**src/rtl/branch_predictor.sv**
```systemverilog
// rtl/branch_predictor.sv - next-PC select and direct-mapped BTB with 2-bit counters
module branch_predictor #(
    parameter int ENTRIES    = 16,
    parameter int INDEX_BITS = 4
) (
    input  logic        clk,
    input  logic        rst,
    input  logic [31:0] fetch_pc,
    input  logic        ex_valid,
    input  logic [31:0] ex_pc,
    input  logic        ex_taken,
    input  logic [31:0] ex_target,
    input  logic        ex_pred_taken,
    input  logic [31:0] ex_pred_target,
    output logic [2:0]  pc_sel,
    output logic [31:0] predicted_target,
    output logic [31:0] corr_pc4,
    output logic        pred_taken,
    output logic        flush,
    output logic [31:0] mispredict_count
);
    localparam int TAG_BITS = 30 - INDEX_BITS;

    localparam logic [2:0] PCMUX_CURR_PC4 = 3'd0;
    localparam logic [2:0] PCMUX_BRANCH   = 3'd1;
    localparam logic [2:0] PCMUX_CORR_PC4 = 3'd2;
    localparam logic [2:0] PCMUX_PRED_TGT = 3'd3;

    logic                valid_q  [ENTRIES];
    logic [TAG_BITS-1:0] tag_q    [ENTRIES];
    logic [31:0]         target_q [ENTRIES];
    logic [1:0]          ctr_q    [ENTRIES];

    logic [INDEX_BITS-1:0] f_idx, e_idx;
    logic [TAG_BITS-1:0]   f_tag, e_tag;
    logic                  f_hit, e_hit, mis_nt, mis_tk;

    assign f_idx = fetch_pc[INDEX_BITS+1:2];
    assign f_tag = fetch_pc[31:INDEX_BITS+2];
    assign e_idx = ex_pc[INDEX_BITS+1:2];
    assign e_tag = ex_pc[31:INDEX_BITS+2];

    assign f_hit = valid_q[f_idx] && (tag_q[f_idx] == f_tag);
    assign e_hit = valid_q[e_idx] && (tag_q[e_idx] == e_tag);

    assign mis_nt = ex_valid && ex_pred_taken && !ex_taken;
    assign mis_tk = ex_valid && ex_taken && (!ex_pred_taken || (ex_pred_target != ex_target));

    assign corr_pc4 = ex_pc + 32'd4;

    always_comb begin
        pc_sel           = PCMUX_CURR_PC4;
        flush            = 1'b0;
        pred_taken       = 1'b0;
        predicted_target = 32'd0;
        if (!rst) begin
            flush            = mis_tk || mis_nt;
            // a fetch squashed by a redirect must not carry a taken prediction
            pred_taken       = f_hit && ctr_q[f_idx][1] && !flush;
            predicted_target = f_hit ? target_q[f_idx] : 32'd0;
            if (mis_tk)
                pc_sel = PCMUX_BRANCH;
            else if (mis_nt)
                pc_sel = PCMUX_CORR_PC4;
            else if (pred_taken)
                pc_sel = PCMUX_PRED_TGT;
        end
    end

    always_ff @(posedge clk) begin
        if (rst) begin
            for (int i = 0; i < ENTRIES; i++) begin
                valid_q[i]  <= 1'b0;
                tag_q[i]    <= '0;
                target_q[i] <= 32'd0;
                ctr_q[i]    <= 2'b01;
            end
        end else if (ex_valid) begin
            if (e_hit) begin
                if (ex_taken) begin
                    if (ctr_q[e_idx] != 2'b11)
                        ctr_q[e_idx] <= ctr_q[e_idx] + 2'd1;
                    target_q[e_idx] <= ex_target;
                end else if (ctr_q[e_idx] != 2'b00) begin
                    ctr_q[e_idx] <= ctr_q[e_idx] - 2'd1;
                end
            end else if (ex_taken) begin
                valid_q[e_idx]  <= 1'b1;
                tag_q[e_idx]    <= e_tag;
                target_q[e_idx] <= ex_target;
                ctr_q[e_idx]    <= 2'b10;
            end
        end
    end

    always_ff @(posedge clk) begin
        if (rst)
            mispredict_count <= 32'd0;
        else if (flush && (mispredict_count != 32'hFFFF_FFFF))
            mispredict_count <= mispredict_count + 32'd1;
    end
endmodule

```
**config.mk**
```make
export PLATFORM = asap7
export DESIGN_NAME = branch_predictor
export DESIGN_NICKNAME = d
export VERILOG_FILES = /design/src/rtl/branch_predictor.sv
export SDC_FILE = /design/constraint.sdc
export NUM_CORES = 2
export LEC_CHECK = 0
export ABC_AREA = 0
export BUFFER_PORTS_ARGS = -buffer_cell BUFx3_ASAP7_75t_R
export CORE_MARGIN = 1
export CORE_UTILIZATION = 44
export CORNER = TC
export CTS_BUF_LIST = BUFx2_ASAP7_75t_R BUFx4_ASAP7_75t_R BUFx8_ASAP7_75t_R
export CTS_CLUSTER_DIAMETER = 5
export DETAILED_ROUTE_END_ITERATION = 12
export PLACE_DENSITY_LB_ADDON = 0.08
export SLEW_MARGIN = 10
export SYNTH_ARGS = -nofsm -noshare
export SYNTH_HDL_FRONTEND = slang
export SYNTH_SLANG_ARGS = --single-unit
```
**constraint.sdc**
```tcl
# times in ps, capacitances in fF
create_clock -name clk -period 510 [get_ports clk]
set_input_delay 51 -clock clk [delete_from_list [all_inputs] [get_ports clk]]
set_output_delay 51 -clock clk [all_outputs]
set_load 1 [all_outputs]
```
==> impl_metrics.toml <==
[placement]
gp_congestion = 0.610
dp_hpwl_um = 16700
port_buffers = 226

[detailed_routing]
firstDrtPassIters = 7
vias_per_cell = 8.70
detail-route-antenna-nets = 0
drtIter0Drc = 1358
routedWlPerCell_um = 3.48
via_count = 68100
postRouteWirelength_um = 27200
drc = 0

[cts]
cts.clk_slew.worst_paths_ps = 14
cts_root_buf = "BUFx8"
cts_tree = "done"
cts.htree.levels = 4
clock_latency_ps = 114
cts_buffer_depth = 3
clock-sinks = 1008
numCtsBuffers = 171

[die]
die_x_um = 45.7
io_pins = 234
num_rows = 161
start_util = 0.443
fp.dieH_um = 45.7
core_area_um2 = 1900
dieArea_um2 = 2090

[yosys]
ys_async_sr_fraction = 0
ys_ff_latch = 1008
syn_inst = 6784
netlist_area_um2 = 841
postSynthAreaPerCell_um2 = 0.124
yosys_warnings = 1
synth_cell_types = 46
postSynth.topFlopCell = "DFFHQNx1"
syn_nets = 6917
synth-seq-area-share = 0.350

[timing]
timing.final.crit_period_ps = 621
rsz0062_at_grt = "true"
hold_violations = 0
postLayoutSetupSlackWorst_ps = -111
fin_crit_sh = 1.22
worst_slew_pin_slew_ps = 283
slew_headroom = 0.117
finalSetupTns_ps = -9885
setup_viol = 414
finClkSkew_ps = 10.5
drv_slew = 0
max_freq_mhz = 1610
fin_hold_ws_ps = 15.3

[grt]
grt_pass1_vias = 56200
grt-ovfl-total = 0
grt_pass1_wl_um = 36000
grt_max_degree = 157
gr-usage-all-layers = 0.141

[run]
maxCapViolations = 0

[layout]
area_growth_pct = 15.1
antennaDiodeCount = 0
layout-drive-gt1-share = 0.440
nets = 7409
fillCellCount = 9886

[critical_path]
ff2ff_setup_slack_ps = -38
critical_path_class = "reg2out"
cp-end-kind = "output pin"
critPathLaunch = "tag_q[7][1]$_SDFFCE_PN0P_"
start_kind = "flip-flop"
critPathRequiredTime_ps = 459
r2r-start = "tag_q[10][15]$_SDFFCE_PN0P_"
path_max_fanout = 8
worstPathArrival_ps = 570
r2r_cells = 17
reg2reg_to = "tag_q[3][19]$_SDFFCE_PN0P_"

[status]
outcome = "finished, violations left"
violations = "negative setup slack"

[min_path]
min_path_cells = 4
hold_path_end = "tag_q[14][21]$_SDFFCE_PN0P_"
min_path_type = "in2reg"
worstHoldStart = "ex_pc[27]"

[power]
pwr_density_cell_nw_per_um2 = 5890
total_leakage_power_nw = 1100
ir_drop_mv = 4.40
power_mw = 5.70
-- power by group --
part,total (mW),switching [mW],leakage [nW],internal [mW]
logic,0.816,0.447,819,0.368
clock network,2.46,1.07,55.9,1.39
registers,2.43,0.0269,221,2.40
total,5.70,1.55,1100,4.15
-- flip-flops by register name (all words and copies together), names as in the netlist --
| name | count |
|---|---|
| ctr_q | 32 |
| valid_q | 16 |
| tag_q | 416 |
| target_q | 512 |
| mispredict_count | 32 |
-- area by class of cell --
| cell class | instances | area [um^2] | area share |
|---|---|---|---|
| Multi-Input combinational cell | 4438 | 466 | 0.481 |
| Tap cell | 403 | 11.8 | 0.0121 |
| Clock buffer | 215 | 35.3 | 0.0364 |
| Sequential cell | 1008 | 294 | 0.304 |
| Timing Repair Buffer | 1058 | 127 | 0.131 |
| Tie cell | 1 | 0.0437 | 0.0000452 |
| Clock inverter | 102 | 8.02 | 0.00828 |
| Inverter | 598 | 26.4 | 0.0272 |
-- worst max-delay path by stage --
stage          slack, ps            to
5_1_grt             -132     pc_sel[0]
3_3_place_gp         -86     pc_sel[0]
6_report            -111     pc_sel[0]
2_1_floorplan        -23  corr_pc4[31]
3_5_place_dp         -87     pc_sel[0]
4_1_cts             -121     pc_sel[0]
-- worst max-delay path: stages, from the launching register on --
cell	delay, ps
DFFHQNx1	69
NAND2x1	13
OA211x2	37
OR3x1	30
AND3x1	18
AO21x1	33
XNOR2x2	34
AND4x1	29
AND5x1	41
AND4x2	45
BUFx6f	25
BUFx12f	21
AND2x4	22
AO21x1	15
BUFx3	17
-- logic make-up (layout without fill, tap and decap cells) --
kind of cell	Yosys count	count (layout)	synth area share
other	1	1	0.0000520
and+or+nand+nor	1454	1455	0.154
buffers and inverters	1339	1973	0.0992
DFF	1008	1008	0.350
AOI/OAI and AO/OA	2903	2904	0.382
xor gates and xnor gates	79	79	0.0151
-- cells in the mapped netlist (2+ instances only) --
master / number / area (um^2)
AO21x1: 201 / 17.6
BUFx12f: 3 / 0.787
AND5x1: 2 / 0.233
NAND3x1: 8 / 1.28
AOI21x1: 38 / 4.43
AO221x1: 3 / 0.437
XOR2x2: 30 / 4.81
BUFx6f: 24 / 3.50
XNOR2x2: 48 / 7.70
BUFx2: 661 / 48.2
AND4x1: 21 / 2.14
OA211x2: 628 / 73.2
NOR3x1: 3 / 0.481
AND2x2: 70 / 6.12
AOI211x1: 4 / 0.700
NAND2x1: 701 / 61.3
AND3x1: 128 / 11.2
AO32x1: 16 / 1.87
DFFHQNx1: 1008 / 294
AOI22x1: 11 / 1.60
AND5x2: 2 / 0.583
OR3x1: 337 / 29.5
OA33x2: 8 / 1.17
INVx1: 597 / 26.1
OA22x2: 5 / 0.729
AOI221x1: 2 / 0.408
AO22x1: 8 / 1.05
OR2x2: 53 / 4.64
BUFx4f: 5 / 0.583
OR5x1: 14 / 1.63
OAI22x1: 17 / 2.48
BUFx3: 48 / 4.20
OAI21x1: 946 / 110
OR4x1: 25 / 2.55
OA21x2: 998 / 102
AO33x2: 9 / 1.31
NOR2x1: 89 / 7.79
AO211x2: 5 / 1.17
-- through the flow --
step | utilization | instance area (um^2) | worst slack (ps) | cells
4_1_cts | 0.495 | 940 | -121 | 7686
3_5_place_dp | 0.462 | 878 | -87.3 | 7234
3_3_place_gp | 0.462 | 878 | -86.5 | 7234
5_1_grt | 0.510 | 968 | -132 | 7823
2_1_floorplan | - | 841 | -23.4 | 6784
6_report | 0.510 | 968 | -111 | 7823
-- layer usage --
layer  routed length (um)  track usage  vias to the layer above
M1                      -            -                    24400
M2                  10100        0.327                    39000
M3                  13900        0.304                     4145
M4                   2660       0.0299                      530
M5                    598       0.0234                        6
M6                      6     0.000204                       12
M7                     21     0.000395                        -
-- layout by cell type, fill, tap and decap left out, drive strengths merged, types with 8 or more instances in the layout --
cell	count
OR3	337
INV	699
OR2	54
XOR2	30
AOI22	11
OA33	8
NAND2	701
AO22	8
OAI21	946
OA21	998
AO32	16
NAND3	8
NOR2	89
AND4	22
AO21	201
OA211	629
AOI21	38
BUF	1273
DFFHQN	1008
AND3	128
OR4	25
XNOR2	49
AND2	70
OR5	14
OAI22	17
AO33	9
-- timing repair --
action,in CTS,in global routing
setup endpoints to repair,138,499
gates resized for setup,138,240
cloned,25,61
hold endpoints to repair,755,0
pin swaps,40,31
hold buffers,81,0
setup buffers,31,84
(Power assumes the default switching activity.)
